<file path="config.mk">
export PLATFORM = asap7
export DESIGN_NAME = uart_receiver_flat
export DESIGN_NICKNAME = d
export VERILOG_FILES = /design/src/rtl/uart_receiver_pkg.sv /design/src/rtl/uart_receiver_if.sv /design/src/rtl/uart_receiver_baud_tick.sv /design/src/rtl/uart_receiver.sv /design/src/flat_wrapper.sv
export SDC_FILE = /design/constraint.sdc
export NUM_CORES = 1
export LEC_CHECK = 0
export BUFFER_PORTS_ARGS = -buffer_cell BUFx2_ASAP7_75t_R
export CORE_AREA = 2 2 10 10.2
export CORNER = BC
export DETAILED_ROUTE_END_ITERATION = 12
export DIE_AREA = 0 0 12 12.2
export SYNTH_ARGS = -nofsm -noshare
export SYNTH_HDL_FRONTEND = slang
export SYNTH_SLANG_ARGS = --single-unit
</file>
<file path="constraint.sdc">
# times in ps, capacitances in fF
create_clock -name clock -period 210 [get_ports clock]
set_input_delay 21 -clock clock [delete_from_list [all_inputs] [get_ports clock]]
set_output_delay 21 -clock clock [all_outputs]
set_load 1 [all_outputs]
</file>
<file path="src/rtl/uart_receiver_pkg.sv">
// rtl/uart_receiver_pkg.sv - shared UART state encoding and default parameters
`timescale 1ns/1ps
package uart_receiver_pkg;

   // Line-side FSM states; BREAK parks the receiver while the line is held low
   typedef enum logic [2:0] {
      ST_IDLE  = 3'd0,
      ST_START = 3'd1,
      ST_DATA  = 3'd2,
      ST_STOP  = 3'd3,
      ST_BREAK = 3'd4
   } uart_state_e;

   localparam int DEFAULT_OVERSAMPLE = 16;

   // Clocks per oversample tick
   function automatic int calc_divisor(input int in_freq, input int baud, input int oversample);
      return in_freq / (baud * oversample);
   endfunction

endpackage

</file>
<file path="src/rtl/uart_receiver_if.sv">
// rtl/uart_receiver_if.sv - received-byte valid/ready handshake bundle
`timescale 1ns/1ps
interface uart_receiver_if #(
   parameter int DATA_BITS = 8
);
   logic [DATA_BITS-1:0] data;
   logic                 valid;
   logic                 ready;

   // Receiver side produces bytes, consumer side accepts them
   modport master (output data, output valid, input ready);
   modport slave  (input data, input valid, output ready);
endinterface

</file>
<file path="src/rtl/uart_receiver_baud_tick.sv">
// rtl/uart_receiver_baud_tick.sv - oversample tick divider shared by RX and TX
`timescale 1ns/1ps
module uart_baud_tick #(
   parameter int DIVISOR = 2
) (
   input  logic clock,
   input  logic reset,
   input  logic restart,
   output logic tick
);
   localparam int            CW   = $clog2(DIVISOR) + 1;
   localparam logic [CW-1:0] LAST = CW'(DIVISOR - 1);

   logic [CW-1:0] cnt_q;

   // Free-running 0..DIVISOR-1 counter; restart re-phases it to a start edge
   always_ff @(posedge clock) begin
      if (!reset) begin
         cnt_q <= '0;
      end else if (restart || (cnt_q == LAST)) begin
         cnt_q <= '0;
      end else begin
         cnt_q <= cnt_q + 1'b1;
      end
   end

   assign tick = (cnt_q == LAST);
endmodule

</file>
<file path="src/rtl/uart_receiver.sv">
// rtl/uart_receiver.sv - oversampling 8N1 UART receiver with valid/ready output
`timescale 1ns/1ps
module uart_receiver
   import uart_receiver_pkg::*;
#(
   parameter int IN_FREQ    = 100_000_000,
   parameter int BAUD       = 115_200,
   parameter int OVERSAMPLE = DEFAULT_OVERSAMPLE,
   parameter int DATA_BITS  = 8,
   parameter int DIVISOR    = calc_divisor(IN_FREQ, BAUD, OVERSAMPLE)
) (
   input  logic            clock,
   input  logic            reset,
   input  logic            rx,
   uart_receiver_if.master rx_bus,
   output logic            frame_error,
   output logic            overrun,
   output logic            busy
);
   localparam int               SC_W     = $clog2(OVERSAMPLE);
   localparam int               IDX_W    = (DATA_BITS > 1) ? $clog2(DATA_BITS) : 1;
   localparam logic [SC_W-1:0]  SC_MID   = SC_W'(OVERSAMPLE / 2 - 1);
   localparam logic [SC_W-1:0]  SC_LAST  = SC_W'(OVERSAMPLE - 1);
   localparam logic [IDX_W-1:0] IDX_LAST = IDX_W'(DATA_BITS - 1);

   logic                 rx_meta_q, rx_s_q;
   uart_state_e          state_q;
   logic [SC_W-1:0]      sc_q;
   logic [IDX_W-1:0]     idx_q;
   logic [DATA_BITS-1:0] shift_q, shift_d, data_q;
   logic                 valid_q, fe_q, ovr_q;
   logic                 tick, restart, accept;

   // Two-flop synchronizer; resets to the idle-high line level
   always_ff @(posedge clock) begin
      if (!reset) begin
         rx_meta_q <= 1'b1;
         rx_s_q    <= 1'b1;
      end else begin
         rx_meta_q <= rx;
         rx_s_q    <= rx_meta_q;
      end
   end

   // Tick phase is aligned to the detected start edge
   assign restart = (state_q == ST_IDLE) && !rx_s_q;
   assign accept  = valid_q && rx_bus.ready;

   uart_baud_tick #(.DIVISOR(DIVISOR)) u_baud_tick (
      .clock   (clock),
      .reset   (reset),
      .restart (restart),
      .tick    (tick)
   );

   // Shift register with the current data bit inserted at its LSB-first slot
   always_comb begin
      shift_d        = shift_q;
      shift_d[idx_q] = rx_s_q;
   end

   // Frame FSM plus output/handshake register; pulses default low each clock
   always_ff @(posedge clock) begin
      if (!reset) begin
         state_q <= ST_IDLE;
         sc_q    <= '0;
         idx_q   <= '0;
         shift_q <= '0;
         data_q  <= '0;
         valid_q <= 1'b0;
         fe_q    <= 1'b0;
         ovr_q   <= 1'b0;
      end else begin
         fe_q  <= 1'b0;
         ovr_q <= 1'b0;
         if (accept) valid_q <= 1'b0;
         case (state_q)
            ST_IDLE: begin
               if (!rx_s_q) begin
                  state_q <= ST_START;
                  sc_q    <= '0;
               end
            end
            ST_START: begin
               if (tick) begin
                  if (sc_q == SC_MID) begin
                     sc_q    <= '0;
                     idx_q   <= '0;
                     state_q <= rx_s_q ? ST_IDLE : ST_DATA;
                  end else begin
                     sc_q <= sc_q + 1'b1;
                  end
               end
            end
            ST_DATA: begin
               if (tick) begin
                  if (sc_q == SC_LAST) begin
                     sc_q    <= '0;
                     shift_q <= shift_d;
                     if (idx_q == IDX_LAST) state_q <= ST_STOP;
                     else                   idx_q   <= idx_q + 1'b1;
                  end else begin
                     sc_q <= sc_q + 1'b1;
                  end
               end
            end
            ST_STOP: begin
               if (tick) begin
                  if (sc_q == SC_LAST) begin
                     sc_q <= '0;
                     if (rx_s_q) begin
                        data_q  <= shift_q;
                        valid_q <= 1'b1;
                        // An accept in this same cycle consumes the old byte, so no overrun
                        if (valid_q && !rx_bus.ready) ovr_q <= 1'b1;
                        state_q <= ST_IDLE;
                     end else begin
                        fe_q    <= 1'b1;
                        state_q <= ST_BREAK;
                     end
                  end else begin
                     sc_q <= sc_q + 1'b1;
                  end
               end
            end
            ST_BREAK: begin
               if (rx_s_q) state_q <= ST_IDLE;
            end
            default: state_q <= ST_IDLE;
         endcase
      end
   end

   assign rx_bus.data  = data_q;
   assign rx_bus.valid = valid_q;
   assign frame_error  = fe_q;
   assign overrun      = ovr_q;
   assign busy         = (state_q != ST_IDLE);
endmodule

</file>
<file path="src/flat_wrapper.sv">
// flat-port wrapper written by rule: the top's interface ports become plain ports
module uart_receiver_flat import uart_receiver_pkg::*;
#(
   parameter int IN_FREQ    = 100_000_000,
   parameter int BAUD       = 115_200,
   parameter int OVERSAMPLE = DEFAULT_OVERSAMPLE,
   parameter int DATA_BITS  = 8,
   parameter int DIVISOR    = calc_divisor(IN_FREQ, BAUD, OVERSAMPLE)
)
  (clock, reset, rx, frame_error, overrun, busy, rx_bus_data, rx_bus_valid, rx_bus_ready);
  uart_receiver_if #(.DATA_BITS(DATA_BITS)) rx_bus_i ();
  input  logic clock;
  input  logic reset;
  input  logic rx;
  output logic frame_error;
  output logic overrun;
  output logic busy;
  output wire logic [$bits(rx_bus_i.data)-1:0] rx_bus_data;
  output wire logic [$bits(rx_bus_i.valid)-1:0] rx_bus_valid;
  input wire logic [$bits(rx_bus_i.ready)-1:0] rx_bus_ready;
  assign rx_bus_data = rx_bus_i.data;
  assign rx_bus_valid = rx_bus_i.valid;
  assign rx_bus_i.ready = rx_bus_ready;
  uart_receiver #(.IN_FREQ(IN_FREQ), .BAUD(BAUD), .OVERSAMPLE(OVERSAMPLE), .DATA_BITS(DATA_BITS), .DIVISOR(DIVISOR)) u_core (.clock(clock), .reset(reset), .rx(rx), .rx_bus(rx_bus_i), .frame_error(frame_error), .overrun(overrun), .busy(busy));
endmodule
</file>
==> flow_summary.rst, run 1 <==
.. list-table::
   :header-rows: 1

   * - Metric
     - Value
   * - Outcome
     - completed
   * - Detail Route M3 WL
     - 208 µm
   * - Worst setup path category
     - flip-flop to flip-flop
   * - Number of buffers inserted during clock tree synthesis
     - 5
   * - Pre-CTS setup slack
     - 9.66 ps
   * - Launching point of the worst reg2reg path
     - u_core.state_q[1]$_SDFFE_PN0P_
   * - Post-synthesis to final-layout area growth
     - 12.0%
   * - Termination of the worst setup path
     - u_core.state_q[1]$_SDFFE_PN0P_
   * - Fraction of power spent switching nets
     - 34.3%
   * - Remaining Overflow, GRT
     - 0
   * - Most instantiated flip-flop cell in the synthesis netlist
     - DFFHQNx1_ASAP7_75t_R
   * - Die Y
     - 12.2 µm
   * - Hold WC Path Type
     - primary input to flip-flop
   * - WL final
     - 429 µm
   * - Launch point of the critical path
     - u_core.state_q[1]$_SDFFE_PN0P_
   * - Nets
     - around 230
   * - Final Slew Violations
     - 0
   * - Bufs on Longest Clock Path
     - 2
   * - Sequential cell area fraction in the yosys report
     - 40.4%
   * - Max-slew headroom at the worst pin
     - 72.8%
   * - Data required time of the critical path
     - 238 ps
   * - Worst setup slack for register-to-register paths
     - 12 ps
   * - Endpoint class of the critical path
     - flip-flop
   * - Internal power consumption
     - 424 µW
   * - Most frequent cells in the layout
     - DFFHQNx1_ASAP7_75t_R (38), AND3x1_ASAP7_75t_R (23), NAND2x1_ASAP7_75t_R (23), INVx1_ASAP7_75t_R (22), BUFx2_ASAP7_75t_R (22)
   * - Cells along the critical path
     - INVx2 -> OR4x1 -> AO32x1 -> AND5x1 -> AOI211x1
   * - Average routed wire per standard cell
     - between 1 and 1.5 µm
   * - Launching element type of the critical path
     - flip-flop
   * - Core area
     - 62.2 µm²
   * - M4 wire length
     - ~23 µm
   * - Final setup violation count
     - 0
   * - CP max FO
     - 10
   * - Accumulated negative setup slack
     - 0 ps
   * - Horiz. Die Dim
     - 12 µm
   * - Total number of H-tree levels
     - 2
   * - Final critical-path required period
     - 198 ps
   * - Source-to-sink clock delay at the later pin of the worst-skew pair
     - roughly 39 ps
   * - Final cell count without fillers
     - 287
   * - Maximum capacitance violations
     - 0
   * - DRC errors left
     - 0
   * - Residual antenna-violating net count after detailed routing
     - 0
   * - Combinational group share of total power
     - 32.0%
   * - Clock sinks
     - 38
   * - Total global-route track usage
     - 3.69%
   * - Combined area of the multi-input logic cells
     - 14.2 µm²
   * - First-pass GRT wire length
     - 722 µm
   * - Number of ports placed on the die boundary
     - 16
   * - Share of post-route cells with drive strength above 1
     - 35.8%
   * - Cell chosen for the clock root
     - BUFx2_ASAP7_75t_R
   * - Clock edge transition at the registers on the reported setup and hold paths
     - 25 ps
   * - Sequential group share of total power
     - 47.9%
   * - Share of async-settable or async-resettable flops after synthesis
     - 0%
   * - R2R cell count
     - 5
   * - Dpl hpwl
     - 317 µm
   * - Min setup slack post-route
     - about 12 ps
   * - Std cell rows
     - 29
   * - Antenna fix cells
     - 0
   * - Most common cell after layout, fill and taps aside
     - DFFHQNx1_ASAP7_75t_R
   * - Clk network pwr share
     - 20.1%
   * - RSZ-0062 raised after global routing
     - no
   * - Number of optimization iterations in the first detailed-route pass
     - 2
   * - Initial core utilization
     - approximately 44%
   * - Maximum clock frequency
     - around 5 GHz
   * - Count of cell types in the netlist
     - 37
   * - Switching power
     - 221 µW
   * - Leakage power
     - 20.1 nW
   * - Power per cell area
     - about 21000 nW/µm²
   * - Worst Path Arrival
     - around 230 ps
   * - Number of hold-slack violations in the final timing report
     - 0
   * - Crit share post-route
     - approximately 94%
   * - RR Endpoint
     - u_core.state_q[1]$_SDFFE_PN0P_
   * - Overall via count from detail_route
     - 1732
   * - Post-Syn Area per Cell
     - 0.132 µm²
   * - Number of instances in the placed design
     - around 280
   * - Flip-flop and latch count after synthesis
     - 38
   * - Worst Skew
     - approximately 3.7 ps
   * - Wl on M2
     - 188 µm
   * - Hold Path Cell Cnt
     - 3
   * - Synthesized netlist net count
     - 211
   * - Fill cell instance count of the final layout
     - 347
   * - Slowest CP cell
     - DFFHQNx1_ASAP7_75t_R
   * - Synth warn
     - 1
   * - Post-Synthesis Cells
     - ~210
   * - Transition at the pin with the smallest max-transition slack
     - 87.1 ps
   * - Netlist area before placement
     - 27.4 µm²
   * - Clock tree from TritonCTS
     - built
   * - Final Wtd Congestion
     - 0.520
   * - Highest ir drop seen on vdd
     - 5.36 mV
   * - Die area
     - 146 µm²
   * - Via count normalized by instance count
     - 6.03
   * - Quantity of I/O buffers inserted on ports
     - 15
   * - Post-CTS setup repair buffer count
     - 0
   * - Via count of the first global-routing pass
     - 1614
   * - Longest individual stage delay on the worst path
     - 62 ps
   * - Number of DRC markers in iteration 0
     - 42
   * - Maximum number of pins on one net before global-route repair
     - 33
   * - Combined flip-flop and latch cell area
     - 11.1 µm²
-- cell usage after synthesis (all sizes together), types with 2 or more instances --
cell type / n / area (µm²)
NOR2: 6 / 0.525
AOI211: 2 / 0.350
OA21: 6 / 0.612
OA211: 12 / 1.40
AND3: 25 / 2.22
NAND3: 3 / 0.612
BUF: 11 / 1.06
AND5: 2 / 0.233
OR3: 6 / 0.525
AOI21: 4 / 0.467
NAND2: 24 / 2.16
INV: 24 / 1.09
AND2: 9 / 0.787
AND4: 7 / 0.729
AO21: 5 / 0.437
XOR2: 5 / 0.802
OR2: 5 / 0.437
DFFHQN: 38 / 11.1
OR4: 6 / 0.642
-- area by class of cell --
type / count / share of cell area [%]
Timing Repair Buffer: 27 / 7.08
Multi-Input combinational cell: 134 / 46.2
Inverter: 24 / 3.56
Tap cell: 58 / 5.51
Clock buffer: 6 / 1.57
Sequential cell: 38 / 36.1
-- flip-flops by register name (all words and copies together) (netlist names) --
signal,flops
u_core.rx_bus.valid,1
u_core.state_q,3
u_core.idx_q,3
u_core.overrun,1
u_core.rx_meta_q,1
u_core.rx_bus.data,8
u_core.sc_q,4
u_core.shift_q,8
u_core.u_baud_tick.cnt_q,7
u_core.frame_error,1
u_core.rx_s_q,1
-- worst max-delay path: cells and delay by family, from the launching register on --
kind                   cells  cell delay (ps)
flip-flops                 1               62
AND/OR/NAND/NOR            2               56
AO/OA/AOI/OAI              2               53
buffers and inverters      1               16
-- routing by layer --
layer / global-route usage [%] / part of all wire (%) / vias to the layer above
M3: 7.30 / 48 / 53
M7: 0 / 0 / -
M2: 8.12 / 44 / 914
M1: - / - / 754
M5: 1.05 / 1.9 / 0
M4: 1.43 / 5.4 / 11
M6: 0 / 0 / 0
-- power by group through the flow --
| stage | sequential, mW | combinational [mW] | clock [mW] |
|---|---|---|---|
| finish | 0.309 | 0.206 | 0.130 |
| global route | 0.310 | 0.213 | 0.141 |
| CTS | 0.309 | 0.206 | 0.132 |
| detailed placement | 0.320 | 0.204 | 0 |
| global placement | 0.320 | 0.206 | 0 |
| floorplan | 0.308 | 0.202 | 0 |
-- repair_timing --
item	4_1_cts	5_1_grt
gates resized for setup	0	0
endpoints found under the hold margin	2	0
hold buffers	2	0
-- stage by stage --
step	power, mW	hold slack [ps]	area (µm²)	utilization [%]
CTS	0.646	5.52	30.7	49.4
detailed placement	0.524	31.4	30.0	48.3
global route	0.664	2.40	30.7	49.4
floorplan	0.511	25.6	27.4	-
finish	0.645	6.20	30.7	49.4
global placement	0.526	31.0	30.0	48.3
-- how the worst min path moves through the flow --
stage / from / to / slack, ps
2_1_floorplan: rx / u_core.rx_meta_q$_SDFF_PN1_ / 26
3_3_place_gp: u_core.rx_meta_q$_SDFF_PN1_ / u_core.rx_s_q$_SDFF_PN1_ / 31
3_5_place_dp: u_core.rx_meta_q$_SDFF_PN1_ / u_core.rx_s_q$_SDFF_PN1_ / 31
4_1_cts: rx / u_core.rx_meta_q$_SDFF_PN1_ / 6
5_1_grt: rx / u_core.rx_meta_q$_SDFF_PN1_ / 2
6_report: rx / u_core.rx_meta_q$_SDFF_PN1_ / 6
-- cells by family (layout without fill, tap and decap cells) --
group / count (synthesis) / after routing / synth area share, %
simple gates: 95 / 95 / 33.8
flops: 38 / 38 / 40.4
buf+inv: 35 / 57 / 7.88
compound gates: 34 / 34 / 14.9
xor+xnor: 5 / 5 / 2.93
Power figures use the tool's default switching activity.
==> run 2: changes to the inputs <==
--- a/config.mk
+++ b/config.mk
@@ -6,10 +6,10 @@
 export NUM_CORES = 1
 export LEC_CHECK = 0
 export BUFFER_PORTS_ARGS = -buffer_cell BUFx2_ASAP7_75t_R
-export CORE_AREA = 2 2 10 10.2
+export CORE_AREA = 2 2 11.7 11.9
 export CORNER = BC
 export DETAILED_ROUTE_END_ITERATION = 12
-export DIE_AREA = 0 0 12 12.2
+export DIE_AREA = 0 0 13.7 13.9
 export SYNTH_ARGS = -nofsm -noshare
 export SYNTH_HDL_FRONTEND = slang
 export SYNTH_SLANG_ARGS = --single-unit
==> run 2 against run 1 <==
  * Via count increased by 2.0%
  * Register-to-register slack improved by 3 ps
  * Sequential share of layout area decreased by 1.2 points
  * First-iteration DRC count decreased by 21%
  * Count of clock-buffer cells in the layout increased by 1
  * Non-clock buffer count increased by 3
  * Cell area increased by 3.3%
  * Flip-flop and latch count unchanged
  * Hold slack got worse by 2.0 ps
  * Critical endpoint is now u_core.sc_q[2]$_SDFFE_PN0P_
  * Largest power group unchanged
==> flow_summary.rst, run 2 (synthesized netlist as in run 1, its figures left out) <==
.. list-table::
   :header-rows: 1

   * - Metric
     - Value
   * - Nets
     - 237 (was 234)
   * - First-pass GRT wire length
     - 723 µm (was 722 µm)
   * - M2 usage
     - 6.53% (was 8.12%)
   * - Via count normalized by instance count
     - 5.79 (was 6.03)
   * - Die area
     - 190 µm² (was 146 µm²)
   * - GRT M4 Usage
     - 1.32% (was 1.43%)
   * - Residual antenna-violating net count after detailed routing
     - 0 (unchanged)
   * - Post-synthesis to final-layout area growth
     - 15.7% (was 12.0%)
   * - Via count of the first global-routing pass
     - 1628 (was 1614)
   * - Hold WC Path Type
     - primary input to flip-flop (unchanged)
   * - Number of DRC markers in iteration 0
     - 33 (was 42)
   * - Endpoint class of the critical path
     - flip-flop (unchanged)
   * - Average routed wire per standard cell
     - 1.43 µm (was 1.49 µm)
   * - Hold Crit Endpoint
     - u_core.rx_s_q$_SDFF_PN1_ (was u_core.rx_meta_q$_SDFF_PN1_)
   * - Overall via count from detail_route
     - 1766 (was 1732)
   * - Crit share post-route
     - 92.7% (was 94.2%)
   * - Antenna fix cells
     - 0 (unchanged)
   * - Highest ir drop seen on vdd
     - 4.79 mV (was 5.36 mV)
   * - Final critical-path required period
     - 195 ps (was 198 ps)
   * - WL final
     - 437 µm (was 429 µm)
   * - Cell chosen for the clock root
     - BUFx2_ASAP7_75t_R (unchanged)
   * - Bufs on Longest Clock Path
     - 2 (unchanged)
   * - Outcome
     - completed (unchanged)
   * - Final setup violation count
     - 0 (unchanged)
   * - Final Slew Violations
     - 0 (unchanged)
   * - Dpl hpwl
     - 323 µm (was 317 µm)
   * - Number of ports placed on the die boundary
     - 16 (unchanged)
   * - Horiz. Die Dim
     - 13.7 µm (was 12 µm)
   * - Global routing usage on M3
     - 5.13% (was 7.30%)
   * - Clock sinks
     - 38 (unchanged)
   * - Worst Hold Launch
     - reset (was rx)
   * - Total number of H-tree levels
     - 2 (unchanged)
   * - Accumulated negative setup slack
     - 0 ps (unchanged)
   * - Core area
     - 93.4 µm² (was 62.2 µm²)
   * - Post-CTS setup repair buffer count
     - 0 (unchanged)
   * - Std cell rows
     - 36 (was 29)
   * - Total global-route track usage
     - 2.82% (was 3.69%)
   * - Clock tree from TritonCTS
     - built (unchanged)
   * - Global routing's busiest layer
     - M2 (unchanged)
   * - Worst setup path category
     - flip-flop to flip-flop (unchanged)
   * - Hold Path Cell Cnt
     - 2 (was 3)
   * - Most frequent cells in the layout
     - DFFHQNx1_ASAP7_75t_R (38), AND3x1_ASAP7_75t_R (23), NAND2x1_ASAP7_75t_R (23), INVx1_ASAP7_75t_R (22), BUFx2_ASAP7_75t_R (22) (unchanged)
   * - Worst Path Arrival
     - 226 ps (about the same)
   * - R2R cell count
     - 6 (was 5)
   * - DRC errors left
     - 0 (unchanged)
   * - Launching point of the worst reg2reg path
     - u_core.state_q[0]$_SDFFE_PN0P_ (was u_core.state_q[1]$_SDFFE_PN0P_)
   * - Worst setup slack for register-to-register paths
     - 15 ps (was 12 ps)
   * - Number of optimization iterations in the first detailed-route pass
     - 2 (unchanged)
   * - Worst Skew
     - 3.61 ps (was 3.67 ps)
   * - Final Power
     - 713 µW (was 645 µW)
   * - Number of hold-slack violations in the final timing report
     - 0 (unchanged)
   * - Quantity of I/O buffers inserted on ports
     - 15 (unchanged)
   * - Launching element type of the critical path
     - flip-flop (unchanged)
   * - Final Wtd Congestion
     - 0.526 (was 0.520)
   * - Clock edge transition at the registers on the reported setup and hold paths
     - 25 ps (about the same)
   * - Maximum capacitance violations
     - 0 (unchanged)
   * - Transition at the pin with the smallest max-transition slack
     - 56.8 ps (was 87.1 ps)
   * - Data required time of the critical path
     - 241 ps (was 238 ps)
   * - Most common cell after layout, fill and taps aside
     - DFFHQNx1_ASAP7_75t_R (unchanged)
   * - Die Y
     - 13.9 µm (was 12.2 µm)
   * - Max-slew headroom at the worst pin
     - 82.2% (was 72.8%)
   * - Maximum clock frequency
     - 5.13 GHz (was 5.05 GHz)
   * - RSZ-0062 raised after global routing
     - no (unchanged)
   * - Initial core utilization
     - 29.3% (was 44.1%)
   * - Leakage power
     - 20.7 nW (was 20.1 nW)
   * - PostCTS Resize Cnt
     - 0 (unchanged)
   * - Number of buffers inserted during clock tree synthesis
     - 5 (unchanged)
   * - Source-to-sink clock delay at the later pin of the worst-skew pair
     - 39 ps (about the same)
   * - Power per cell area
     - 22500 nW/µm² (was 21000 nW/µm²)
   * - CP max FO
     - 7 (was 10)
   * - RR Endpoint
     - u_core.sc_q[2]$_SDFFE_PN0P_ (was u_core.state_q[1]$_SDFFE_PN0P_)
   * - Maximum number of pins on one net before global-route repair
     - 20 (was 33)
   * - Remaining Overflow, GRT
     - 0 (unchanged)
   * - Share of post-route cells with drive strength above 1
     - 36.9% (was 35.8%)
[run 2: changes by cell type in the layout (fill, tap and decap cells not counted)]
cell,before,now
BUFx12_ASAP7_75t_R,0,2
BUFx3_ASAP7_75t_R,9,12
BUFx4f_ASAP7_75t_R,1,0
[run 2: how the worst max path moves through the flow]
stage | slack (ps) | end | start | cells past startpoint
finish | 15 | u_core.sc_q[2]$_SDFFE_PN0P_ | u_core.state_q[0]$_SDFFE_PN0P_ | 6
global route | 9 | u_core.sc_q[2]$_SDFFE_PN0P_ | u_core.state_q[0]$_SDFFE_PN0P_ | 6
CTS | 15 | u_core.sc_q[2]$_SDFFE_PN0P_ | u_core.state_q[0]$_SDFFE_PN0P_ | 6
detailed placement | 14 | u_core.state_q[1]$_SDFFE_PN0P_ | u_core.state_q[0]$_SDFFE_PN0P_ | 6
global placement | 14 | u_core.state_q[1]$_SDFFE_PN0P_ | u_core.state_q[0]$_SDFFE_PN0P_ | 6
floorplan | 3 | u_core.sc_q[2]$_SDFFE_PN0P_ | u_core.u_baud_tick.cnt_q[0]$_SDFF_PP0_ | 5
[run 2: timing repair]
| action | in CTS | in global routing |
|---|---|---|
| setup endpoints to repair | 0 | 0 |
| hold buffers | 2 | 0 |
| hold endpoints to repair | 2 | 0 |
[run 2: cell type report]
cell class / instances / area (µm²)
flip-flops and latches: 38 / 11.1
clock buffers: 7 / 0.831
repair buffers: 30 / 2.43
fillers: 436 / 61.7
inverters: 24 / 1.09
well taps: 72 / 2.10
multi-input cells: 134 / 14.2
[run 2: stage by stage]
step           hold slack, ps  util (%)  area (µm²)  setup WS [ps]  cells
6_report                 4.17      33.9        31.7           15.3    305
5_1_grt                  3.61      33.9        31.7           9.17    305
4_1_cts                  3.58      33.9        31.7           14.9    305
3_5_place_dp             30.6      32.9        30.7           14.1    296
3_3_place_gp             30.5      32.9        30.7           14.2    296
2_1_floorplan            25.6         -        27.4           3.48    207
[run 2: power breakdown]
group	total, mW	leakage (nW)	switching (mW)	internal, mW
registers	0.311	6.20	0.0213	0.290
logic	0.216	13.8	0.118	0.0981
clock network	0.186	0.674	0.0894	0.0965
[run 2: critical path, cell delays in order, from the launching register on]
cell and delay [ps]:
DFFHQNx1_ASAP7_75t_R 56, BUFx3_ASAP7_75t_R 22, AND3x1_ASAP7_75t_R 27, NAND2x2_ASAP7_75t_R 14
AO21x1_ASAP7_75t_R 22, XOR2x2_ASAP7_75t_R 25, AND3x2_ASAP7_75t_R 20
[run 2: metal layers]
metal	share of wire (%)	wire length, µm	up-vias
M7	0	0	-
M6	0	0	0
M5	1.8	8	0
M4	5.0	22	12
M3	45	195	56
M2	48	210	937
M1	-	-	761
